==> src/rtl/bit_sample_count_receive.sv <==
// Oversampling serial character receiver: synchronizes the line, qualifies the
// start bit at mid-bit, samples data bits LSB-first and checks the stop bit.
module bit_sample_count_receive #(
    parameter int DATA_BITS  = 8,
    parameter int OVERSAMPLE = 16
) (
    input  logic                 clk,
    input  logic                 reset,
    input  logic                 sample_tick,
    input  logic                 rx_serial,
    output logic [DATA_BITS-1:0] rx_data,
    output logic                 data_valid,
    output logic                 framing_error,
    output logic                 busy
);

    localparam int CNT_W = $clog2(OVERSAMPLE);
    localparam int BIT_W = $clog2(DATA_BITS);

    localparam logic [CNT_W-1:0] MID_LAST  = CNT_W'(OVERSAMPLE / 2 - 1);
    localparam logic [CNT_W-1:0] BIT_LAST  = CNT_W'(OVERSAMPLE - 1);
    localparam logic [CNT_W-1:0] CNT_ONE   = CNT_W'(1);
    localparam logic [BIT_W-1:0] DATA_LAST = BIT_W'(DATA_BITS - 1);
    localparam logic [BIT_W-1:0] BIT_ONE   = BIT_W'(1);

    typedef enum logic [2:0] {
        IDLE  = 3'd0,
        START = 3'd1,
        DATA  = 3'd2,
        STOP  = 3'd3,
        BREAK = 3'd4
    } state_e;

    state_e               state_q;
    logic [CNT_W-1:0]     cnt_q;
    logic [BIT_W-1:0]     bit_q;
    logic [DATA_BITS-1:0] shift_q;
    logic [DATA_BITS-1:0] rx_data_q;
    logic                 valid_q;
    logic                 ferr_q;
    logic                 sync1_q;
    logic                 sync2_q;
    logic                 rx_s;

    // Two-flop synchronizer runs every clock, independent of sample_tick.
    always_ff @(posedge clk or negedge reset) begin
        if (!reset) begin
            sync1_q <= 1'b1;
            sync2_q <= 1'b1;
        end else begin
            sync1_q <= rx_serial;
            sync2_q <= sync1_q;
        end
    end

    assign rx_s = sync2_q;

    always_ff @(posedge clk or negedge reset) begin
        if (!reset) begin
            state_q   <= IDLE;
            cnt_q     <= '0;
            bit_q     <= '0;
            shift_q   <= '0;
            rx_data_q <= '0;
            valid_q   <= 1'b0;
            ferr_q    <= 1'b0;
        end else begin
            valid_q <= 1'b0;
            ferr_q  <= 1'b0;
            if (sample_tick) begin
                case (state_q)
                    IDLE: begin
                        if (!rx_s) begin
                            state_q <= START;
                            cnt_q   <= '0;
                        end
                    end
                    START: begin
                        // Re-check the line half a bit in; a high line was a glitch.
                        if (cnt_q == MID_LAST) begin
                            cnt_q <= '0;
                            if (rx_s) begin
                                state_q <= IDLE;
                            end else begin
                                state_q <= DATA;
                                bit_q   <= '0;
                            end
                        end else begin
                            cnt_q <= cnt_q + CNT_ONE;
                        end
                    end
                    DATA: begin
                        if (cnt_q == BIT_LAST) begin
                            shift_q <= {rx_s, shift_q[DATA_BITS-1:1]};
                            cnt_q   <= '0;
                            bit_q   <= bit_q + BIT_ONE;
                            if (bit_q == DATA_LAST) begin
                                state_q <= STOP;
                            end
                        end else begin
                            cnt_q <= cnt_q + CNT_ONE;
                        end
                    end
                    STOP: begin
                        if (cnt_q == BIT_LAST) begin
                            cnt_q <= '0;
                            if (rx_s) begin
                                rx_data_q <= shift_q;
                                valid_q   <= 1'b1;
                                state_q   <= IDLE;
                            end else begin
                                ferr_q  <= 1'b1;
                                state_q <= BREAK;
                            end
                        end else begin
                            cnt_q <= cnt_q + CNT_ONE;
                        end
                    end
                    BREAK: begin
                        // Wait out a held-low line so it is not seen as new starts.
                        if (rx_s) begin
                            state_q <= IDLE;
                        end
                    end
                    default: begin
                        state_q <= IDLE;
                        cnt_q   <= '0;
                    end
                endcase
            end
        end
    end

    assign rx_data       = rx_data_q;
    assign data_valid    = valid_q;
    assign framing_error = ferr_q;
    assign busy          = (state_q != IDLE);

endmodule
==> config.mk <==
export PLATFORM = ihp-sg13g2
export DESIGN_NAME = bit_sample_count_receive
export DESIGN_NICKNAME = d
export VERILOG_FILES = /design/src/rtl/bit_sample_count_receive.sv
export SDC_FILE = /design/constraint.sdc
export NUM_CORES = 1
export LEC_CHECK = 0
export BUFFER_PORTS_ARGS = -buffer_cell sg13g2_buf_2
export CORE_AREA = 18 18 84 87
export DETAILED_ROUTE_END_ITERATION = 10
export DIE_AREA = 0 0 102 105
export GPL_TIMING_DRIVEN = 0
export PLACE_DENSITY = 0.88
export SLEW_MARGIN = 20
export SYNTH_ARGS = -nofsm -noshare
export SYNTH_HDL_FRONTEND = slang
export SYNTH_SLANG_ARGS = --single-unit
==> constraint.sdc <==
create_clock -name clk -period 2.2 [get_ports clk]
set_clock_uncertainty 0.05 [all_clocks]
set_input_delay 0.55 -clock clk [delete_from_list [all_inputs] [get_ports clk]]
set_output_delay 0.55 -clock clk [all_outputs]
set_load 0.1 [all_outputs]
==> results of run 1 <==
## synthesized netlist by cell type, drive strengths merged
library cell,instances,share of area
a21o,1,0.0050
a21oi,3,0.011
a22oi,2,0.0086
and3,1,0.0050
and4,1,0.0057
buf,5,0.037
dfrbpq,30,0.58
inv,5,0.011
mux2,15,0.11
nand2,11,0.031
nand2b,4,0.014
nand3,6,0.021
nand3b,6,0.030
nand4,5,0.021
nor2,7,0.020
nor2b,1,0.0036
nor3,3,0.014
nor4,1,0.0043
o21ai,17,0.061
or2,2,0.0079
## per-layer routing
layer   up-vias  GRT usage  routed length (um)
Metal5        -          0                   0
Metal4        0          0                 274
Metal3       54     0.0755                1620
Metal2      479      0.173                2200
Metal1      541          -                   -
## flip-flops by register name, indices dropped and copies added, names as in the netlist
register / flops
cnt_q: 4
shift_q: 8
state_q: 3
bit_q: 3
rx_s: 1
framing_error: 1
rx_data: 8
sync1_q: 1
data_valid: 1
## power by group
part | switching (mW) | internal [mW]
Combinational | 0.188 | 0.123
Sequential | 0.0436 | 0.806
Clock | 0.121 | 0.0828
## worst min path at each step
stage	from	end	slack, ns	depth (start not counted)
detailed placement	sync1_q	rx_s	0.14	0
CTS	sync1_q	rx_s	0.15	0
global placement	sync1_q	rx_s	0.13	0
global route	sync1_q	rx_s	0.16	0
floorplan	sync1_q	rx_s	0.13	0
finish	sync1_q	rx_s	0.15	0
## metrics by stage
stage           util  worst slack [ns]
2_1_floorplan      -             0.771
3_3_place_gp   0.595             0.741
3_5_place_dp   0.611             0.564
4_1_cts        0.632             0.529
5_1_grt        0.632             0.407
6_report       0.632             0.527
## cell type report
type	instances	area, um2	share of cell area
buffer	5	94.3	0.0334
timing repair buffer	24	200	0.0706
clock buffer	9	81.6	0.0289
sequential	30	1470	0.520
multi-input combinational	86	943	0.334
clock inverter	2	10.9	0.00385
inverter	5	27.2	0.00963
## cells in the final DEF (no fill, tap or decap), types with 2 or more instances in the layout
cell type and count:
nand2_1 11, nor2_1 7, buf_1 10, a21oi_1 3, a22oi_1 2, nand3_1 6, buf_2 24, nand2b_1 4
buf_8 3, dfrbpq_1 30, nand3b_1 6, inv_1 7, nand4_1 5, nor3_1 2, mux2_1 14, o21ai_1 17
## cell families (layout without fill, tap and decap cells)
logic type / count (synthesis) / after routing / share of synthesized area
AO/OA/AOI/OAI: 23 / 23 / 0.0852
multiplexers: 15 / 15 / 0.108
buffers and inverters: 10 / 45 / 0.0480
flip-flops: 30 / 30 / 0.580
AND/OR/NAND/NOR: 48 / 48 / 0.179
==> results.sh, run 1 <==
export IMPL_post_route_period_util=0.760
export IMPL_cts_hold_buf=0
export IMPL_hold_path_class="reg -> reg"
export IMPL_numCtsBuffers=9
export IMPL_fin_crit_ns=1.67
export IMPL_crit_chain="buf_8, buf_1, inv_1, nand2_1, buf_2"
export IMPL_die_h_um=105
export IMPL_cap_violations=0
export IMPL_ys_warn_count=1
export IMPL_reg2reg_depth=6
export IMPL_wl_mm=4.10
export IMPL_critPathSlowestCell="buf_2"
export IMPL_cts_max_path_buffers=2
export IMPL_coreArea_mm2=0.00447
export IMPL_via_per_inst=6.67
export IMPL_io_pins=15
export IMPL_critPathLaunch="state_q[2]"
export IMPL_dp_cells=150
export IMPL_drive_above_1_share=0.193
export IMPL_grt_pass1_wl_mm=6.55
export IMPL_finalMaxSlewViolations=0
export IMPL_port_buffers=14
export IMPL_gp_congestion=0.468
export IMPL_overflow=0
export IMPL_taps=0
export IMPL_cp_end_kind="output pin"
export IMPL_clk_latency_ns=0.23
export IMPL_path_depth=5
export IMPL_htree_levels=3
export IMPL_post_cts_setup_buffers=0
export IMPL_cp_max_fo=8
export IMPL_critical_path_class="reg -> out"
export IMPL_required_ns=1.60
export IMPL_max_vdd_ir_drop_mv=3.90
export IMPL_fmax_mhz=598
export IMPL_syn_inst=126
export IMPL_initial_core_util=0.567
export IMPL_num_nets_final=165
export IMPL_clock_sinks=30
export IMPL_rr_endpoint="rx_data[0]"
export IMPL_netlist_area_mm2=0.00253
export IMPL_tns_ns=0
export IMPL_grt_util_all_layers=0.0583
export IMPL_yosysSeqAreaShare=0.580
export IMPL_grt_max_degree=9
export IMPL_ant_nets=0
export IMPL_dp_hpwl_mm=3.09
export IMPL_dieArea_mm2=0.0107
export IMPL_drt_pass1_iterations=4
export IMPL_total_power_mw=1.37
export IMPL_synth_distinct_cells=25
export IMPL_via_count=1074
export IMPL_drt_initial_drc_count=84
export IMPL_antenna_cells=0
export IMPL_postPlaceCellArea_mm2=0.00273
export IMPL_drc=0
export IMPL_grt_pass1_vias=1010
export IMPL_area_growth_pct=11.5
export IMPL_rsz0062_at_grt="false"
export IMPL_leakagePower_nw=120
export IMPL_synth_area_per_cell_um2=20.1
export IMPL_crit_end="busy"
export IMPL_start_kind="register"
export IMPL_path_buf_inv=4
export IMPL_status="finished, final reports clean"
export IMPL_fin_area_mm2=0.00283
export IMPL_final_cells=161
export IMPL_crit_arrival_ns=1.07
export IMPL_hold_viol=0
export IMPL_max_slew_margin=0.888
export IMPL_cts_tree="done"
export IMPL_rows=18
export IMPL_wire_per_inst_um=25.5
export IMPL_finalSetupViolCount=0
export IMPL_critPathMaxStageDelay_ns=0.21
export IMPL_p_per_area_mw_per_mm2=483
export IMPL_holdWs_ns=0.150
export IMPL_cts_root_buf="buf_2"
export IMPL_syn_num_nets=130
export IMPL_fanout_violations=0
export IMPL_fillers=216
export IMPL_synth_seq_cells=30
export IMPL_cts_repair_resized=0
export IMPL_path_delay_family="buffers and inverters"
export IMPL_regToRegSetupSlack_ns=0.74
export IMPL_worst_pin_slew_ns=0.281
export IMPL_reg2reg_from="cnt_q[0]"
export IMPL_cts_clk_slew_worst_paths_ns=0.05
export IMPL_antenna_found_initial=0
export IMPL_die_x_um=102
Power figures use the tool's default switching activity.
==> run 2: changes to the inputs <==
--- a/config.mk
+++ b/config.mk
@@ -6,11 +6,11 @@
 export NUM_CORES = 1
 export LEC_CHECK = 0
 export BUFFER_PORTS_ARGS = -buffer_cell sg13g2_buf_2
-export CORE_AREA = 18 18 84 87
+export CORE_AREA = 18 18 90 93
 export DETAILED_ROUTE_END_ITERATION = 10
-export DIE_AREA = 0 0 102 105
+export DIE_AREA = 0 0 108 111
 export GPL_TIMING_DRIVEN = 0
-export PLACE_DENSITY = 0.88
+export PLACE_DENSITY = 0.79
 export SLEW_MARGIN = 20
 export SYNTH_ARGS = -nofsm -noshare
 export SYNTH_HDL_FRONTEND = slang
==> constraint.sdc (replaced) <==
create_clock -name clk -period 1.41 [get_ports clk]
set_clock_uncertainty 0.05 [all_clocks]
set_input_delay 0.3525 -clock clk [delete_from_list [all_inputs] [get_ports clk]]
set_output_delay 0.3525 -clock clk [all_outputs]
set_load 0.1 [all_outputs]
==> results.sh, run 2 (synthesized netlist as in run 1, its figures left out) <==
export IMPL_grt_util_all_layers=0.0509
export IMPL_hold_viol=0
export IMPL_layout_common_cells="dfrbpq_1, buf_2, o21ai_1"
export IMPL_grt_pass1_vias=1045
export IMPL_leakagePower_nw=156
export IMPL_p_per_area_mw_per_mm2=783
export IMPL_fin_ws_ns=0.0900
export IMPL_via_per_inst=6.43
export IMPL_mostFrequentLayoutCell="dfrbpq_1"
export IMPL_cts_clk_slew_worst_paths_ns=0.04
export IMPL_die_h_um=111
export IMPL_crit_path_frequent_cell="o21ai_1"
export IMPL_antenna_cells=0
export IMPL_grt_pass1_wl_mm=6.44
export IMPL_post_cts_setup_buffers=0
export IMPL_multi_input_area_um2=947
export IMPL_initial_core_util=0.493
export IMPL_cap_violations=0
export IMPL_grt_max_degree=9
export IMPL_clk_latency_ns=0.21
export IMPL_crit_chain="buf_2, buf_1, nand3b_1, o21ai_1, nand4_1, o21ai_1, o21ai_1"
export IMPL_clock_sinks=30
export IMPL_area_growth_pct=14.3
export IMPL_taps=0
export IMPL_num_nets_final=165
export IMPL_dp_slack_ns=-0.0237
export IMPL_rsz0062_at_grt="false"
export IMPL_fmax_mhz=758
export IMPL_ant_nets=0
export IMPL_port_buffers=14
export IMPL_total_power_mw=2.27
export IMPL_htree_levels=3
export IMPL_dp_hpwl_mm=2.91
export IMPL_finalSetupViolCount=0
export IMPL_critical_path_class="reg -> reg"
export IMPL_start_kind="register"
export IMPL_drive_above_1_share=0.242
export IMPL_cts_max_path_buffers=2
export IMPL_dieArea_mm2=0.0120
export IMPL_register_area_mm2=0.00147
export IMPL_cts_hold_buf=0
export IMPL_wl_mm=3.84
export IMPL_max_slew_margin=0.904
export IMPL_critPathMaxStageDelay_ns=0.26
export IMPL_wire_per_inst_um=23.9
export IMPL_cts_tree="done"
export IMPL_fillers=279
export IMPL_overflow=0
export IMPL_worst_pin_slew_ns=0.241
export IMPL_antenna_found_initial=0
export IMPL_post_route_period_util=0.936
export IMPL_io_pins=15
export IMPL_dp_cells=150
export IMPL_max_vdd_ir_drop_mv=6.55
export IMPL_cp_end_kind="register"
export IMPL_drt_pass1_iterations=4
export IMPL_finalMaxSlewViolations=0
export IMPL_critPathSlowestCell="nand4_1"
export IMPL_via_count=1036
export IMPL_numCtsBuffers=9
export IMPL_crit_arrival_ns=1.36
export IMPL_die_x_um=108
export IMPL_fin_crit_ns=1.32
export IMPL_drt_initial_drc_count=80
export IMPL_drc=0
export IMPL_cp_max_fo=8
export IMPL_rows=19
export IMPL_cts_root_buf="buf_4"
export IMPL_final_cells=161
export IMPL_status="finished, final reports clean"
export IMPL_gp_congestion=0.470
export IMPL_final_util=0.564
export IMPL_fanout_violations=0
export IMPL_hold_path_class="reg -> reg"
export IMPL_required_ns=1.45
export IMPL_tns_ns=0
export IMPL_coreArea_mm2=0.00514
run 2: worst max-delay path: cells and delay by family (launching register included):
family / cells / cell delay, ns
AND/OR/NAND/NOR: 2 / 0.37
buffers and inverters: 2 / 0.28
AO/OA/AOI/OAI: 3 / 0.27
flip-flops: 1 / 0.24
run 2: final timing paths:
| kind | depth (start not counted) | startpoint | slack, ns | endpoint |
|---|---|---|---|---|
| setup reg to reg | 7 | state_q[1] | 0.09 | bit_q[1] |
| min in group asynchronous | 2 | reset | 0.36 | state_q[0] |
| hold reg to reg | 0 | sync1_q | 0.14 | rx_s |
| max in group asynchronous | 4 | reset | 0.44 | framing_error |
| hold / removal | 0 | sync1_q | 0.14 | rx_s |
| setup / recovery | 7 | state_q[1] | 0.09 | bit_q[1] |
run 2: final cells by class:
type,count,share of cell area
plain buffers,5,0.0326
clock buffers,9,0.0451
clock inverters,2,0.00376
inverters,5,0.0100
multi-input cells,86,0.327
flip-flops and latches,30,0.508
repair buffers,24,0.0733
run 2: power by group:
group / switching [mW] / internal (mW)
sequential: 0.0715 / 1.27
combinational: 0.297 / 0.210
clock: 0.186 / 0.237
run 2: what timing repair did:
| item | 4_1_cts | 5_1_grt |
|---|---|---|
| gates resized for setup | 6 | 3 |
| pin swaps | 0 | 3 |
| endpoints found under the setup margin | 16 | 16 |
run 2: per-layer routing:
| metal | wire [um] | track usage | part of all wire | vias to the layer above |
|---|---|---|---|---|
| Metal1 | - | - | - | 543 |
| Metal2 | 2130 | 0.140 | 0.56 | 472 |
| Metal3 | 1620 | 0.0736 | 0.42 | 21 |
| Metal4 | 86 | 0 | 0.022 | 0 |
| Metal5 | 0 | 0 | 0 | - |
run 2: stage by stage:
step | area, um2 | hold WS, ns
finish | 2900 | 0.144
global route | 2900 | 0.146
CTS | 2890 | 0.144
detailed placement | 2730 | 0.134
global placement | 2660 | 0.134
floorplan | 2530 | 0.134
==> run 3: changes to the inputs <==
--- a/config.mk
+++ b/config.mk
@@ -5,12 +5,12 @@
 export SDC_FILE = /design/constraint.sdc
 export NUM_CORES = 1
 export LEC_CHECK = 0
+export ABC_AREA = 1
 export BUFFER_PORTS_ARGS = -buffer_cell sg13g2_buf_2
-export CORE_AREA = 18 18 90 93
+export CORE_AREA = 18 18 89 92
 export DETAILED_ROUTE_END_ITERATION = 10
-export DIE_AREA = 0 0 108 111
-export GPL_TIMING_DRIVEN = 0
-export PLACE_DENSITY = 0.79
+export DIE_AREA = 0 0 107 110
+export PLACE_DENSITY = 0.8
 export SLEW_MARGIN = 20
 export SYNTH_ARGS = -nofsm -noshare
 export SYNTH_HDL_FRONTEND = slang
==> results.sh, run 3 <==
export IMPL_initial_core_util=0.493
export IMPL_path_buf_inv=1
export IMPL_cts_repair_resized=0
export IMPL_fmax_mhz=798
export IMPL_finalMaxSlewViolations=0
export IMPL_antenna_found_initial=0
export IMPL_clk_latency_ns=0.21
export IMPL_crit_arrival_ns=0.85
export IMPL_grt_pass1_vias=1092
export IMPL_rows=19
export IMPL_synthDominantCellAreaShare=0.588
export IMPL_cp_end_kind="output pin"
export IMPL_grt_pass1_wl_mm=6.22
export IMPL_io_pins=15
export IMPL_grt_util_all_layers=0.0483
export IMPL_clock_sinks=30
export IMPL_layout_common_cells="nand2_1, dfrbpq_1, o21ai_1"
export IMPL_critPathMaxStageDelay_ns=0.24
export IMPL_die_h_um=110
export IMPL_cts_max_path_buffers=2
export IMPL_critPathSlowestCell="dfrbpq_1"
export IMPL_syn_inst=152
export IMPL_numCtsBuffers=9
export IMPL_drt_initial_drc_count=90
export IMPL_ys_warn_count=1
export IMPL_antenna_cells=0
export IMPL_cts_hold_buf=0
export IMPL_via_per_inst=5.86
export IMPL_cts_clk_slew_worst_paths_ns=0.04
export IMPL_drive_above_1_share=0.184
export IMPL_grt_max_degree=9
export IMPL_via_count=1084
export IMPL_wl_mm=3.68
export IMPL_drt_pass1_iterations=4
export IMPL_post_route_period_util=0.888
export IMPL_post_cts_setup_buffers=0
export IMPL_netlist_top_cells_count="nand2_1, dfrbpq_1, o21ai_1"
export IMPL_port_buffers=14
export IMPL_syn_num_nets=156
export IMPL_coreArea_mm2=0.00507
export IMPL_cts_root_buf="buf_4"
export IMPL_max_slew_margin=0.912
export IMPL_fin_crit_ns=1.25
export IMPL_htree_levels=3
export IMPL_start_kind="register"
export IMPL_status="finished, final reports clean"
export IMPL_wl_metal4_um=106
export IMPL_synthFlopType="dfrbpq_1"
export IMPL_leakagePower_nw=153
export IMPL_tns_ns=0
export IMPL_synth_most_common_cell="nand2_1"
export IMPL_path_delay_family="flip-flops"
export IMPL_gp_congestion=0.454
export IMPL_hold_path_class="reg -> reg"
export IMPL_p_per_area_mw_per_mm2=777
export IMPL_taps=0
export IMPL_die_x_um=107
export IMPL_wire_per_inst_um=19.9
export IMPL_cap_violations=0
export IMPL_max_vdd_ir_drop_mv=4.52
export IMPL_num_nets_final=189
export IMPL_netlist_area_mm2=0.00250
export IMPL_fanout_violations=0
export IMPL_synth_distinct_cells=19
export IMPL_mostFrequentLayoutCell="nand2_1"
export IMPL_rsz0062_at_grt="false"
export IMPL_yosysSeqAreaShare=0.588
export IMPL_area_growth_pct=11.8
export IMPL_synth_top_area_cell="dfrbpq_1"
export IMPL_drt_metal2_wl_mm=2.14
export IMPL_synth_seq_cells=30
export IMPL_cp_max_fo=6
export IMPL_cts_tree="done"
export IMPL_drc=0
export IMPL_finalSetupViolCount=0
export IMPL_crit_chain="nor2_1, nand2_1, buf_2"
export IMPL_synth_area_per_cell_um2=16.4
export IMPL_dr_wl_metal3_mm=1.43
export IMPL_ys_top_cells_by_area="dfrbpq_1, nand2_1, o21ai_1, nand3_1, nor2_1"
export IMPL_overflow=0
export IMPL_dieArea_mm2=0.0118
export IMPL_worst_pin_slew_ns=0.221
export IMPL_total_power_mw=2.17
export IMPL_critical_path_class="reg -> out"
export IMPL_dp_hpwl_mm=2.77
export IMPL_ant_nets=0
export IMPL_required_ns=1.01
export IMPL_hold_viol=0
## run 3: cell types whose count changed after synthesis, sizes merged, moves of 5 or more
cell	change
inv	+13
nand3b	-5
nand3	+7
nand2	+27
nor2	+11
nand4	-5
mux2	-14
## run 3: final timing paths
path | slack, ns | to | startpoint | cells past startpoint
max | 0.16 | busy | state_q[2] | 3
min | 0.15 | rx_s | sync1_q | 0
max reg2reg | 0.27 | bit_q[2] | state_q[2] | 9
min reg2reg | 0.15 | rx_s | sync1_q | 0
max in group asynchronous | 0.70 | sync1_q | reset | 2
min in group asynchronous | 0.32 | shift_q[2] | reset | 1
## run 3: cell type report
class	count	area, um2
Multi-Input combinational cell	102	876
Timing Repair Buffer	24	200
Inverter	18	105
Clock inverter	2	10.9
Fill cell	292	2280
Clock buffer	9	131
Sequential cell	30	1470
## run 3: where the power goes
| group | switching (mW) | internal [mW] | total, mW |
|---|---|---|---|
| Sequential | 0.0657 | 1.28 | 1.34 |
| Clock | 0.195 | 0.237 | 0.432 |
| Combinational | 0.274 | 0.121 | 0.395 |
## run 3: kinds of logic (layout without fill, tap and decap cells)
kind of cell | after synthesis | in the layout | share of synthesized area
flip-flops | 30 | 30 | 0.588
buffers and inverters | 20 | 53 | 0.0610
AND/OR/NAND/NOR | 77 | 77 | 0.253
multiplexers | 1 | 1 | 0.00799
AO/OA/AOI/OAI | 23 | 23 | 0.0835
XOR/XNOR | 1 | 1 | 0.00581
## run 3: per-layer routing
| layer | vias to the layer above | global-route usage | share of wire |
|---|---|---|---|
| Metal5 | - | 0 | 0 |
| Metal3 | 18 | 0.0708 | 0.39 |
| Metal4 | 0 | 0 | 0.029 |
| Metal1 | 575 | - | - |
| Metal2 | 491 | 0.128 | 0.58 |
## run 3: through the flow
| stage | instances | utilization | hold WS, ns | area, um2 | worst slack [ns] |
|---|---|---|---|---|---|
| 6_report | 185 | 0.551 | 0.147 | 2790 | 0.157 |
| 5_1_grt | 185 | 0.551 | 0.153 | 2790 | 0.101 |
| 4_1_cts | 185 | 0.551 | 0.148 | 2790 | 0.149 |
| 3_5_place_dp | 174 | 0.523 | 0.138 | 2650 | 0.290 |
| 3_3_place_gp | 174 | 0.523 | 0.136 | 2650 | 0.308 |
| 2_1_floorplan | 152 | - | 0.134 | 2500 | 0.215 |
